[src/rtl/pattern_det_pkg.sv]
// Shared types and helpers for the serial pattern detector.
// Config vectors are sized at PAT_MAX; a detector uses only the low PAT_W bits.
package pattern_det_pkg;

    localparam int PAT_MAX   = 32;
    localparam int LEN_MAX_W = $clog2(PAT_MAX + 1);

    typedef struct packed {
        logic [PAT_MAX-1:0]   pattern;
        logic [PAT_MAX-1:0]   mask;
        logic [LEN_MAX_W-1:0] len;
    } cfg_t;

    localparam cfg_t CFG_DEFAULT = '{pattern: '0, mask: '0, len: '0};

    function automatic logic [PAT_MAX-1:0] len_mask(input logic [LEN_MAX_W-1:0] len);
        logic [PAT_MAX-1:0] m;
        for (int i = 0; i < PAT_MAX; i++) m[i] = (i < int'(len));
        return m;
    endfunction

endpackage

[src/rtl/pattern_seq_detector_if.sv]
// Config, serial stream and result signals of the pattern detector.
interface pattern_seq_detector_if #(
    parameter int PAT_W = 8,
    parameter int CNT_W = 16
);
    localparam int LEN_W = $clog2(PAT_W + 1);

    logic             cfg_load;
    logic [PAT_W-1:0] cfg_pattern;
    logic [PAT_W-1:0] cfg_mask;
    logic [LEN_W-1:0] cfg_len;
    logic             overlap_en;
    logic             clear;
    logic             in_valid;
    logic             in;
    logic             detected;
    logic [CNT_W-1:0] match_count;
    logic             count_sat;

    modport master (
        output cfg_load, cfg_pattern, cfg_mask, cfg_len, overlap_en, clear, in_valid, in,
        input  detected, match_count, count_sat
    );

    modport slave (
        input  cfg_load, cfg_pattern, cfg_mask, cfg_len, overlap_en, clear, in_valid, in,
        output detected, match_count, count_sat
    );
endinterface

[src/rtl/pattern_det_match.sv]
// Combinational compare of the candidate history against the latched pattern.
module pattern_det_match
    import pattern_det_pkg::*;
#(
    parameter int PAT_W  = 8,
    parameter int FILL_W = $clog2(PAT_W + 1)
) (
    input  logic [PAT_W-1:0]  next_hist,
    input  cfg_t              cfg,
    input  logic [FILL_W-1:0] fill,
    output logic              hit
);
    logic [PAT_MAX-1:0] hist_ext;
    logic [PAT_MAX-1:0] diff;

    always_comb begin
        hist_ext              = '0;
        hist_ext[PAT_W-1:0]   = next_hist;
        diff                  = (hist_ext ^ cfg.pattern) & cfg.mask & len_mask(cfg.len);
        // fill counts bits held before this one, so the new bit makes fill+1
        hit = (int'(fill) + 1 >= int'(cfg.len)) && (diff == '0);
    end
endmodule

[src/rtl/pattern_seq_detector.sv]
// Runtime-programmable serial pattern detector with masked compare,
// overlap control and a saturating match counter.
module pattern_seq_detector
    import pattern_det_pkg::*;
#(
    parameter int PAT_W = 8,
    parameter int CNT_W = 16
) (
    input logic                   clk,
    input logic                   reset_n,
    pattern_seq_detector_if.slave bus
);
    localparam int   LEN_W   = $clog2(PAT_W + 1);
    localparam cfg_t CFG_RST = '{pattern: CFG_DEFAULT.pattern, mask: CFG_DEFAULT.mask,
                                 len: LEN_MAX_W'(PAT_W)};

    cfg_t             cfg_q;
    cfg_t             cfg_in;
    logic [PAT_W-2:0] hist;
    logic [PAT_W-1:0] next_hist;
    logic [LEN_W-1:0] fill;
    logic [LEN_W-1:0] fill_inc;
    logic [CNT_W-1:0] count;
    logic [CNT_W-1:0] count_inc;
    logic             hit;
    logic             match;
    logic             sat;
    logic             detected_q;

    // Out-of-range lengths collapse to the full width at load time.
    always_comb begin
        cfg_in                    = CFG_DEFAULT;
        cfg_in.pattern[PAT_W-1:0] = bus.cfg_pattern;
        cfg_in.mask[PAT_W-1:0]    = bus.cfg_mask;
        cfg_in.len                = (bus.cfg_len == '0 || int'(bus.cfg_len) > PAT_W)
                                  ? LEN_MAX_W'(PAT_W) : LEN_MAX_W'(bus.cfg_len);
    end

    assign next_hist = {hist, bus.in};
    assign fill_inc  = (int'(fill) == PAT_W) ? fill : fill + LEN_W'(1);
    assign count_inc = count + CNT_W'(1);

    pattern_det_match #(.PAT_W(PAT_W), .FILL_W(LEN_W)) u_match (
        .next_hist (next_hist),
        .cfg       (cfg_q),
        .fill      (fill),
        .hit       (hit)
    );

    // clear and cfg_load both swallow a same-cycle data bit.
    assign match = bus.in_valid && hit && !bus.clear && !bus.cfg_load;

    always_ff @(posedge clk or negedge reset_n) begin
        if (!reset_n)          cfg_q <= CFG_RST;
        else if (bus.cfg_load) cfg_q <= cfg_in;
    end

    always_ff @(posedge clk or negedge reset_n) begin
        if (!reset_n) begin
            hist <= '0;
            fill <= '0;
        end else if (bus.clear || bus.cfg_load) begin
            hist <= '0;
            fill <= '0;
        end else if (bus.in_valid) begin
            if (match && !bus.overlap_en) begin
                hist <= '0;
                fill <= '0;
            end else begin
                hist <= next_hist[PAT_W-2:0];
                fill <= fill_inc;
            end
        end
    end

    always_ff @(posedge clk or negedge reset_n) begin
        if (!reset_n) begin
            count <= '0;
            sat   <= 1'b0;
        end else if (bus.clear) begin
            count <= '0;
            sat   <= 1'b0;
        end else if (match && !(&count)) begin
            count <= count_inc;
            if (&count_inc) sat <= 1'b1;
        end
    end

    always_ff @(posedge clk or negedge reset_n) begin
        if (!reset_n) detected_q <= 1'b0;
        else          detected_q <= match;
    end

    assign bus.detected    = detected_q;
    assign bus.match_count = count;
    assign bus.count_sat   = sat;
endmodule

[src/flat_wrapper.sv]
// flat-port wrapper written by rule: the top's interface ports become plain ports
module pattern_seq_detector_flat import pattern_det_pkg::*;
#(
    parameter int PAT_W = 8,
    parameter int CNT_W = 16
)
  (clk, reset_n, bus_cfg_load, bus_cfg_pattern, bus_cfg_mask, bus_cfg_len, bus_overlap_en, bus_clear, bus_in_valid, bus_in, bus_detected, bus_match_count, bus_count_sat);
  pattern_seq_detector_if #(.PAT_W(PAT_W), .CNT_W(CNT_W)) bus_i ();
  input logic clk;
  input logic reset_n;
  input wire logic [$bits(bus_i.cfg_load)-1:0] bus_cfg_load;
  input wire logic [$bits(bus_i.cfg_pattern)-1:0] bus_cfg_pattern;
  input wire logic [$bits(bus_i.cfg_mask)-1:0] bus_cfg_mask;
  input wire logic [$bits(bus_i.cfg_len)-1:0] bus_cfg_len;
  input wire logic [$bits(bus_i.overlap_en)-1:0] bus_overlap_en;
  input wire logic [$bits(bus_i.clear)-1:0] bus_clear;
  input wire logic [$bits(bus_i.in_valid)-1:0] bus_in_valid;
  input wire logic [$bits(bus_i.in)-1:0] bus_in;
  output wire logic [$bits(bus_i.detected)-1:0] bus_detected;
  output wire logic [$bits(bus_i.match_count)-1:0] bus_match_count;
  output wire logic [$bits(bus_i.count_sat)-1:0] bus_count_sat;
  assign bus_i.cfg_load = bus_cfg_load;
  assign bus_i.cfg_pattern = bus_cfg_pattern;
  assign bus_i.cfg_mask = bus_cfg_mask;
  assign bus_i.cfg_len = bus_cfg_len;
  assign bus_i.overlap_en = bus_overlap_en;
  assign bus_i.clear = bus_clear;
  assign bus_i.in_valid = bus_in_valid;
  assign bus_i.in = bus_in;
  assign bus_detected = bus_i.detected;
  assign bus_match_count = bus_i.match_count;
  assign bus_count_sat = bus_i.count_sat;
  pattern_seq_detector #(.PAT_W(PAT_W), .CNT_W(CNT_W)) u_core (.clk(clk), .reset_n(reset_n), .bus(bus_i));
endmodule
[config.mk]
export PLATFORM = asap7
export DESIGN_NAME = pattern_seq_detector_flat
export DESIGN_NICKNAME = d
export VERILOG_FILES = /design/src/rtl/pattern_det_pkg.sv /design/src/rtl/pattern_seq_detector_if.sv /design/src/rtl/pattern_det_match.sv /design/src/rtl/pattern_seq_detector.sv /design/src/flat_wrapper.sv
export SDC_FILE = /design/constraint.sdc
export NUM_CORES = 1
export LEC_CHECK = 0
export BUFFER_PORTS_ARGS = -buffer_cell BUFx2_ASAP7_75t_R
export CORE_UTILIZATION = 62
export CORNER = TC
export CTS_CLUSTER_DIAMETER = 25
export DETAILED_ROUTE_END_ITERATION = 10
export PLACE_DENSITY = 0.87
export SYNTH_ARGS = -nofsm -noshare
export SYNTH_HDL_FRONTEND = slang
export SYNTH_SLANG_ARGS = --single-unit
[constraint.sdc]
# times in ps, capacitances in fF
create_clock -name clk -period 665 [get_ports clk]
set_input_delay 66.5 -clock clk [delete_from_list [all_inputs] [get_ports clk]]
set_output_delay 66.5 -clock clk [all_outputs]
set_load 10 [all_outputs]
Word-level counts from Yosys, hierarchy flattened
Cells that the tools add are included.
{"block": "totals", "elab_cells": 84, "regBits": 51, "out_inout_bits": 18}
{"block": "op_classes", "add_sub_neg": 3, "n_reduce_logical": 21, "muxes": 13, "magnitude_cmp": 34, "n_bitwise": 3, "eq_ne": 2}
{"operator": "$lt A5 B6 Y1 const A", "count": 16}
{"operator": "$lt A4 B6 Y1 const A", "count": 8}
{"operator": "$and A32 B32 Y32", "count": 1}
{"operator": "$and A32 B8 Y32", "count": 1}
{"operator": "$logic_not A32 Y1", "count": 1}
{"operator": "$mux W16", "count": 2}
{"operator": "$reduce_and A16 Y1", "count": 2}
{"operator": "$lt A3 B6 Y1 const A", "count": 4}
{"operator": "$mux W7", "count": 3}
{"operator": "$mux W4", "count": 5}
{"operator": "$add A16 B1 Y16 const B", "count": 1}
{"operator": "$lt A1 B6 Y1 const A", "count": 2}
{"operator": "$lt A2 B6 Y1 const A", "count": 2}
{"operator": "$xor A8 B8 Y8", "count": 1}
{"operator": "$ge A5 B6 Y1", "count": 1}
{"operator": "$logic_and A1 B1 Y1", "count": 6}
{"operator": "$reduce_bool A2 Y1", "count": 3}
{"operator": "$add A4 B1 Y5 const B", "count": 1}
{"operator": "$add A4 B1 Y4 const B", "count": 1}
{"operator": "$eq A4 B4 Y1 const B", "count": 1}
{"operator": "$gt A4 B4 Y1 const B", "count": 1}
{"operator": "$logic_not A1 Y1", "count": 4}
{"operator": "$logic_not A4 Y1", "count": 1}
{"operator": "$reduce_and A2 Y1", "count": 2}
{"operator": "3 further kinds", "count": 6}

Logic depth before layout (Yosys ltp)
Gate-level depths: netlist (run 1).
{"block": "logic_depth", "word_depth": 12, "ltp_mapped": 9}

Hierarchy
From an unflattened synthesis (run 1), not the netlist that was laid out.
{"block": "hier_totals", "hier_cells": 362, "hier_area_um2": 47.443}
{"mod": "pattern_seq_detector", "cells_each": 261, "area_per_inst_um2": 36.188, "instances": 1}
{"mod": "pattern_det_match", "cells_each": 101, "area_per_inst_um2": 11.256, "instances": 1}

Worst setup path after synthesis (run 1)
Ideal clock, no wire load.
{"block": "synth_timing", "kind": "reg2reg", "from": "reg u_core.count[1] (netlist: u_core.bus.match_count[1])", "to": "reg u_core.count[11] (netlist: u_core.bus.match_count[11])", "required_time_ps": 644.8, "stages_incl_launch_ff": 10, "synth_period_minus_slack_ps": 356.1, "t_arrival_ps": 335.9, "setup_time_ps": 20.2, "setup_slack_ps": 308.9, "cell_sequence": "DFFASRHQNx1 OR4x1 OR3x1 BUFx6f OR3x2 NOR2x1 OR4x2 BUFx6f OR3x1 AND3x2"}
{"block": "synth_between", "elab_chain_len": 4}
{"element": "start: declaration", "line": "pattern_seq_detector.sv:23", "text": "logic [CNT_W-1:0] count;"}
{"element": "start signal: assignment", "line": "pattern_seq_detector.sv:84", "text": "count <= count_inc;"}
{"element": "parallel branches: the longest is 4 deep, another holds $add A16 B1 Y16"}
Several ways; the timed one is not identified. The select of a mux whose other input is x is not followed.
A chain may end at the register's enable or synchronous reset.

Final worst setup path (run 1)
{"block": "layout_timing", "from": "reg u_core.count[1] (netlist: u_core.bus.match_count[1])", "to": "reg u_core.count[13] (netlist: u_core.bus.match_count[13])"}
The elaborated chain is that of the path after synthesis.

==> results.txt, run 1 <==
outcome -> completed
Period minus WS final -> 433 ps
WL M2 -> 232 um
actual slew at the worst max-slew pin -> 216 ps
via/cell ratio -> 6.66
CTS Hold Bufs -> 0
grt total ovfl -> 0
Main synth FF type -> DFFASRHQNx1
count leader, synth -> DFFASRHQNx1
Post-synth top cells -> DFFASRHQNx1 (49), INVx1 (41), AO21x1 (32), NOR2x1 (18), OR3x1 (17)
max-cap viol count -> 0
Clock transition at path regs -> 49 ps
Pwr Total -> 0.129 mW
Clock Root Buffer -> BUFx2
Clock power frac -> 0.306
Seq/Total Area, Yosys -> 0.472
Worst Skew -> 7.56 ps
HP Class -> in -> reg
Min Hold Slack -> 17.0 ps
Setup Fix Bufs, Post-CTS -> 0
Final Cell Area -> 45.8 sq um
YS warnings -> 1
final cell count without fillers -> 420
ranking of synthesized cells by area -> DFFASRHQNx1 (47%), AO21x1 (7.1%), INVx1 (4.6%)
Hold EP -> u_core.cfg_q[8]
CP Cell Sequence -> OR4x1 -> OR3x1 -> OR3x2 -> NOR2x1 -> OR4x2 -> AND2x2 -> AO21x1
post-CTS sizing -> 0
largest net degree at the start of global routing -> 50
DP Area -> 45.2 sq um
crit end category -> register
final setup fails -> 0
max frequency -> 2310 MHz
Crit path arrival time -> 475 ps
DRC -> 0
Placer Congestion -> 0.544
TritonCTS clock tree -> done
average size of a mapped cell -> 0.143 sq um
CP max stage delay -> 89 ps
setup TNS -> 0 ps
Worst Path Max Fanout -> 22
Cells after DPL -> 412
ratio of cells with drive above 1 in the final layout -> 0.257
Finished Core Util -> 0.737
cts bufs inserted -> 5
DR iter-0 viols -> 40
dpl ws -> 245 ps
Int Power -> 0.0809 mW
H-tree Lvls -> 2
core area -> 62.2 sq um
first-pass GRT wire length -> 1160 um
M4 Routed Length -> 94 um
Crit Path Class -> reg -> reg
Switching Fraction -> 0.371
row count -> 29
final hold vios -> 0
top-area cell type share of the netlist area -> 0.472
VDD IR max -> 1.08 mV
period utilization -> 0.651
Seq pwr share -> 0.496
CTS max path bufs -> 2
fin. max-slew vios -> 0
M3 WL post-DR -> 335 um
drt total wl -> 684 um
FF-to-FF Start -> u_core.bus.match_count[1]
Initial Utilization -> 0.634
reg-to-reg endpoint -> u_core.bus.match_count[13]
vias in the first global route -> 2613
Netlist cell types -> 33
async set-or-reset flop fraction in the synthesized netlist -> 1.00
clk sinks -> 49
DIE AREA -> 99.4 sq um
latest clock arrival within the worst-skew pair -> 59 ps
Yosys reg bits -> 49
CP max stage cell -> DFFASRHQNx1
Power Dens Cells -> 2810 mW/mm^2
Hold Crit Start -> bus_cfg_mask[2]
mapped cell area -> 39.4 sq um
largest area contributor in the netlist -> DFFASRHQNx1
Leak -> 30.1 nW
RSZ-0062 raised after global routing -> no
# port buffers -> 44
overall global routing resource usage -> 0.0888
P_sw -> 0.0477 mW
Worst R2R Setup Slack -> 232 ps
Synth Instances -> 275
via count -> 2798
Critical Path RT -> 707 ps
final net count -> 388
chip height -> 9.97 um
Syn-to-layout area delta -> 16.3%
I/O pins -> 45
startpoint types -> register
FF-to-FF path depth -> 7
slew margin rel. -> 0.324
Pre-antenna DRT Iters -> 4
post-route ant nets -> 0
Combinational Power Share -> 0.198
Final WS setup -> 232 ps
n_diodes -> 0
Worst Hold Depth -> 2
Chip Width -> 9.97 um
WL/cell -> 1.63 um
HPWL Detailed -> 529 um
max layer used -> M5
state kept, by name, summed over array words and instances (netlist names):
signal,count
u_core.fill,4
u_core.hist,7
u_core.bus.detected,1
u_core.bus.match_count,16
u_core.bus.count_sat,1
u_core.cfg_q,20
how the worst max path moves through the flow:
stage	from	endpoint	cells past startpoint
6_report	u_core.bus.match_count[1]	u_core.bus.match_count[13]	7
5_1_grt	u_core.bus.match_count[1]	u_core.bus.match_count[14]	7
4_1_cts	u_core.bus.match_count[1]	u_core.bus.match_count[13]	7
3_5_place_dp	u_core.bus.match_count[1]	u_core.bus.match_count[5]	7
3_3_place_gp	u_core.bus.match_count[1]	u_core.bus.match_count[6]	7
2_1_floorplan	u_core.bus.match_count[1]	u_core.bus.match_count[11]	9
kinds of logic (layout without fill, tap and decap cells):
family	after synthesis	after routing	share of synthesized area
AO/OA/AOI/OAI	80	80	0.218
XOR/XNOR	9	9	0.0367
adder cells (fa/ha/maj)	1	1	0.00333
buffers and inverters	56	95	0.0807
flip-flops	49	49	0.472
other	1	49	0.00111
AND/OR/NAND/NOR	79	79	0.188
critical path: cells and delay by family (launching register included):
kind,cells,cell delay (ps)
AO/OA/AOI/OAI,1,23
AND/OR/NAND/NOR,6,298
flip-flops,1,89
final cells by class:
type	instances	area (sq um)
repair buffers	45	3.30
fillers	328	16.4
inverters	42	1.87
flip-flops and latches	49	18.6
clock inverters	3	0.262
well taps	58	1.69
multi-input cells	169	17.6
tie cells	49	2.14
clock buffers	5	0.365
metal layers:
layer	vias to the layer above	global-route usage
M1	1066	-
M2	1477	0.203
M3	227	0.181
M4	28	0.0300
M5	0	0.0206
M6	0	0
M7	-	0
cells in the final DEF, fill, tap and decap left out, types with 3 or more instances in the layout:
| cell | count |
|---|---|
| AO21x1 | 32 |
| AND2x2 | 7 |
| INVx4 | 3 |
| BUFx2 | 49 |
| AND5x1 | 3 |
| OAI21x1 | 13 |
| TIEHIx1 | 49 |
| NOR3x1 | 3 |
| XNOR2x2 | 5 |
| OR4x1 | 8 |
| AOI21x1 | 11 |
| NAND2x1 | 5 |
| OR2x2 | 6 |
| OA211x2 | 5 |
| AND3x1 | 8 |
| XOR2x2 | 4 |
| DFFASRHQNx1 | 49 |
| NOR2x1 | 18 |
| OR3x1 | 17 |
| INVx1 | 41 |
| OA21x2 | 4 |
| AO32x1 | 9 |
power by group through the flow:
stage,Clock [mW],Sequential (mW),Combinational [mW]
floorplan,0,0.0645,0.0209
global placement,0,0.0659,0.0249
detailed placement,0,0.0659,0.0253
CTS,0.0399,0.0638,0.0253
global route,0.0419,0.0641,0.0268
finish,0.0394,0.0638,0.0254
(Power assumes the default switching activity.)
==> run 2, diff against run 1 <==
--- a/config.mk
+++ b/config.mk
@@ -6,11 +6,11 @@
 export NUM_CORES = 1
 export LEC_CHECK = 0
 export BUFFER_PORTS_ARGS = -buffer_cell BUFx2_ASAP7_75t_R
-export CORE_UTILIZATION = 62
+export CORE_UTILIZATION = 52
 export CORNER = TC
 export CTS_CLUSTER_DIAMETER = 25
 export DETAILED_ROUTE_END_ITERATION = 10
-export PLACE_DENSITY = 0.87
+export PLACE_DENSITY = 0.78
 export SYNTH_ARGS = -nofsm -noshare
 export SYNTH_HDL_FRONTEND = slang
 export SYNTH_SLANG_ARGS = --single-unit
==> constraint.sdc (replaced) <==
# times in ps, capacitances in fF
create_clock -name clk -period 390 [get_ports clk]
set_input_delay 39 -clock clk [delete_from_list [all_inputs] [get_ports clk]]
set_output_delay 39 -clock clk [all_outputs]
set_load 10 [all_outputs]
==> run 2 against run 1 <==
Compared with the run above: critical path depth stayed put; clock-buffer cell count is 1 higher; cell area is 5.1% higher; setup slack worse by 220 ps; register-to-register slack worse by 220 ps; hold slack worse by 9.1 ps; utilization is 7.1 points lower; critical endpoint is now u_core.bus.match_count[4].
==> results.txt, run 2 (synthesis results as in run 1) <==
FF-to-FF Start -> u_core.bus.match_count[8]
cts bufs inserted -> 5
first-pass GRT wire length -> 1200 um
most frequent cells in the layout -> BUFx2 (65), DFFASRHQNx1 (49), TIEHIx1 (49)
chip height -> 10.7 um
max reg flops -> 20
latest clock arrival within the worst-skew pair -> 58 ps
Finished Core Util -> 0.665
grt total ovfl -> 0
commonest non-fill, non-tap cell in the layout -> BUFx2
Top reg by flops -> u_core.cfg_q
crit end category -> register
Hold EP -> u_core.cfg_q[8]
Setup Fix Bufs, Post-CTS -> 0
Placer Congestion -> 0.552
Crit Path Class -> reg -> reg
largest net degree at the start of global routing -> 50
Worst Hold Depth -> 3
HPWL Detailed -> 537 um
via count -> 2906
Chip Width -> 10.7 um
n_diodes -> 0
actual slew at the worst max-slew pin -> 213 ps
Pwr Total -> 0.229 mW
post-CTS sizing -> 0
final setup fails -> 0
Period minus WS final -> 375 ps
FF-to-FF path depth -> 7
post-route ant nets -> 0
Power Dens Cells -> 4760 mW/mm^2
clk sinks -> 49
outcome -> completed
H-tree Lvls -> 2
fin. max-slew vios -> 0
drt total wl -> 724 um
Crit path arrival time -> 416 ps
Final Cell Area -> 48.1 sq um
DRC -> 0
CTS Hold Bufs -> 16
DP Area -> 46.2 sq um
final hold vios -> 0
VDD IR max -> 1.92 mV
reg-to-reg endpoint -> u_core.bus.match_count[4]
DIE AREA -> 115 sq um
Worst Skew -> 6.75 ps
Worst Path Max Fanout -> 18
# port buffers -> 44
Clock Root Buffer -> BUFx2
ratio of cells with drive above 1 in the final layout -> 0.308
vias in the first global route -> 2645
overall global routing resource usage -> 0.0807
Leak -> 33.3 nW
TritonCTS clock tree -> done
Hold Crit Start -> bus_cfg_mask[2]
HP Class -> in -> reg
Initial Utilization -> 0.545
max-cap viol count -> 0
final net count -> 415
RSZ-0062 raised after global routing -> no
max frequency -> 2670 MHz
WL/cell -> 1.61 um
Critical Path RT -> 431 ps
setup TNS -> 0 ps
CTS max path bufs -> 2
row count -> 31
Filler Cell Count -> 386
core area -> 72.3 sq um
DR iter-0 viols -> 69
period utilization -> 0.961
Worst R2R Setup Slack -> 15 ps
slew margin rel. -> 0.336
Syn-to-layout area delta -> 22.1%
via/cell ratio -> 6.44
Clock transition at path regs -> 46 ps
I/O pins -> 45
Pre-antenna DRT Iters -> 4
startpoint types -> register
-- run 2: cell count changes in the layout (fill, tap and decap cells not counted), sizes merged --
cell / previous run / this run
BUF: 50 / 78
INV: 45 / 44
-- run 2: stage by stage --
step	setup WS [ps]	hold slack, ps	cells
6_report	15.2	7.97	451
5_1_grt	5.16	4.11	451
4_1_cts	18.4	7.09	451
3_5_place_dp	27.7	62.8	427
3_3_place_gp	32.7	61.8	427
2_1_floorplan	33.9	12.3	323
-- run 2: cell type report --
| class | count | area (sq um) | area share |
|---|---|---|---|
| tap | 62 | 1.81 | 0.0376 |
| tie | 49 | 2.14 | 0.0446 |
| clock buffer | 6 | 0.539 | 0.0112 |
| multi-input combinational | 169 | 17.6 | 0.366 |
| timing repair buffer | 72 | 5.42 | 0.113 |
| inverter | 42 | 1.87 | 0.0388 |
| clock inverter | 2 | 0.160 | 0.00333 |
| sequential | 49 | 18.6 | 0.386 |
-- run 2: power by group --
| part | internal [mW] | switching, mW | leakage (nW) |
|---|---|---|---|
| logic | 0.0228 | 0.0264 | 25.0 |
| clock network | 0.0241 | 0.0482 | 0.759 |
| registers | 0.101 | 0.00594 | 7.54 |
| total | 0.148 | 0.0805 | 33.3 |
-- run 2: routing by layer --
metal	vias to the layer above	wire [um]	global-route usage
M7	-	0	0
M6	0	0	0
M5	0	23	0.0206
M4	26	82	0.0285
M3	185	349	0.156
M2	1575	268	0.191
M1	1120	-	-
-- run 2: worst max-delay path, cell delays in order (launching register included) --
cell         delay, ps
DFFASRHQNx1         77
OR3x1               39
OR4x1               51
OR3x2               51
NOR2x1              15
OR4x2               50
AND2x2              45
AO21x1              23
-- run 2: worst max-delay path by stage --
| stage | slack [ps] | to | depth (start not counted) | start |
|---|---|---|---|---|
| floorplan | 34 | u_core.bus.match_count[11] | 9 | u_core.bus.match_count[1] |
| global placement | 33 | u_core.bus.match_count[5] | 9 | u_core.cfg_q[3] |
| detailed placement | 28 | u_core.bus.match_count[13] | 7 | u_core.bus.match_count[8] |
| CTS | 18 | u_core.bus.match_count[4] | 9 | u_core.cfg_q[3] |
| global route | 5 | u_core.bus.match_count[4] | 8 | u_core.fill[1] |
| finish | 15 | u_core.bus.match_count[4] | 7 | u_core.bus.match_count[8] |
==> run 3, diff against run 2 <==
--- a/config.mk
+++ b/config.mk
@@ -6,11 +6,11 @@
 export NUM_CORES = 1
 export LEC_CHECK = 0
 export BUFFER_PORTS_ARGS = -buffer_cell BUFx2_ASAP7_75t_R
-export CORE_UTILIZATION = 52
+export CORE_UTILIZATION = 44
 export CORNER = TC
 export CTS_CLUSTER_DIAMETER = 25
 export DETAILED_ROUTE_END_ITERATION = 10
-export PLACE_DENSITY = 0.78
+export PLACE_DENSITY = 0.68
 export SYNTH_ARGS = -nofsm -noshare
 export SYNTH_HDL_FRONTEND = slang
 export SYNTH_SLANG_ARGS = --single-unit
==> run 3 against run 2 <==
Compared with the run above: sequential cell count is the same; highest routed layer unchanged; sequential share of layout area fell by 0.39 points; critical endpoint is now u_core.bus.match_count[2]; wire length fell by 2.2%; critical path type unchanged; first-iteration DRC count grew 30%; global-route usage shrank 1.3 points.
==> results.txt, run 3 (synthesis results as in run 1) <==
outcome -> completed
cts bufs inserted -> 5
DR iter-0 viols -> 90
final net count -> 419
largest net degree at the start of global routing -> 38
Clock transition at path regs -> 49 ps
Placer Congestion -> 0.544
WL M2 -> 287 um
first-pass GRT wire length -> 1190 um
grt total ovfl -> 0
max frequency -> 2700 MHz
period utilization -> 0.950
drt total wl -> 708 um
crit end category -> register
actual slew at the worst max-slew pin -> 164 ps
chip height -> 11.5 um
latest clock arrival within the worst-skew pair -> 60 ps
Crit path arrival time -> 418 ps
row count -> 34
max-cap viol count -> 0
HP Class -> in -> async
startpoint types -> register
Worst Path Max Fanout -> 9
H-tree Lvls -> 2
ratio of cells with drive above 1 in the final layout -> 0.316
DRC -> 0
via count -> 2823
DIE AREA -> 131 sq um
CTS max path bufs -> 2
M3 WL post-DR -> 335 um
most frequent cells in the layout -> BUFx2 (70), DFFASRHQNx1 (49), TIEHIx1 (49)
Worst Skew -> 6.88 ps
vias in the first global route -> 2621
final setup fails -> 0
max reg flops -> 20
# port buffers -> 44
Syn-to-layout area delta -> 23.4%
post-route ant nets -> 0
max layer used -> M5
clk sinks -> 49
Power Dens Cells -> 4700 mW/mm^2
VDD IR max -> 1.53 mV
Leak -> 33.6 nW
Pre-antenna DRT Iters -> 3
core area -> 86.3 sq um
commonest non-fill, non-tap cell in the layout -> BUFx2
Finished Core Util -> 0.563
RSZ-0062 raised after global routing -> no
overall global routing resource usage -> 0.0674
Pwr Total -> 0.229 mW
Chip Width -> 11.5 um
Crit Path Class -> reg -> reg
Initial Utilization -> 0.457
Clock Root Buffer -> BUFx2
Setup Fix Bufs, Post-CTS -> 0
Period minus WS final -> 371 ps
setup TNS -> 0 ps
Critical Path RT -> 438 ps
slew margin rel. -> 0.486
final hold vios -> 0
Top reg by flops -> u_core.cfg_q
M4 Routed Length -> 65 um
I/O pins -> 45
WL/cell -> 1.54 um
via/cell ratio -> 6.12
TritonCTS clock tree -> done
fin. max-slew vios -> 0
n_diodes -> 0
HPWL Detailed -> 540 um
[run 3: cell types whose count changed in the layout (fill, tap and decap cells not counted), sizes merged]
cell and change:
INV +1, BUF +3
[run 3: metrics by stage]
stage	hold WS, ps	std cells	instance area [sq um]	setup WS, ps
global placement	62.0	432	46.4	30.4
CTS	2.92	456	48.2	18.3
finish	0.139	461	48.6	19.5
floorplan	12.3	323	41.5	33.9
detailed placement	62.8	432	46.4	24.4
global route	0.0917	461	48.6	5.08
[run 3: final timing paths]
kind                            slack [ps]  depth (start not counted)                        end                       from
min in group clk                         5                          3            u_core.cfg_q[7]            bus_cfg_mask[1]
worst max-delay path                    19                          8  u_core.bus.match_count[2]  u_core.bus.match_count[3]
worst max register to register          19                          8  u_core.bus.match_count[2]  u_core.bus.match_count[3]
worst min-delay path                   0.1                          1             u_core.fill[1]                    reset_n
max in group asynchronous              296                          2  u_core.bus.match_count[4]                    reset_n
worst min register to register          60                          1  u_core.bus.match_count[8]  u_core.bus.match_count[8]
[run 3: routing by layer]
metal	global-route usage	up-vias
M3	0.127	138
M4	0.0258	21
M6	0	0
M7	0	-
M2	0.161	1536
M1	-	1128
M5	0.0183	0
[run 3: power breakdown]
| part | switching, mW | leakage [nW] | internal, mW |
|---|---|---|---|
| Clock | 0.0536 | 0.750 | 0.0183 |
| Combinational | 0.0253 | 25.3 | 0.0233 |
| Sequential | 0.00672 | 7.54 | 0.101 |
[run 3: layout make-up]
| type | instances | area, sq um |
|---|---|---|
| tie cells | 49 | 2.14 |
| fillers | 477 | 37.7 |
| multi-input cells | 169 | 17.6 |
| repair buffers | 76 | 5.76 |
| flip-flops and latches | 49 | 18.6 |
| clock buffers | 5 | 0.365 |
| inverters | 42 | 1.87 |
| clock inverters | 3 | 0.321 |
| well taps | 68 | 1.98 |
[run 3: worst max-delay path, cell delays in order, from the launching register on]
cell and delay, ps:
DFFASRHQNx1 81, OR4x1 55, OR3x1 42, OR3x2 49
NOR2x1 15, OR4x2 34, BUFx6f 30, OR2x2 25
AND3x1 25
[run 3: repair_timing]
| item | CTS | global route |
|---|---|---|
| resized for setup | 0 | 0 |
| hold buffers | 16 | 5 |
| endpoints found under the hold margin | 16 | 5 |
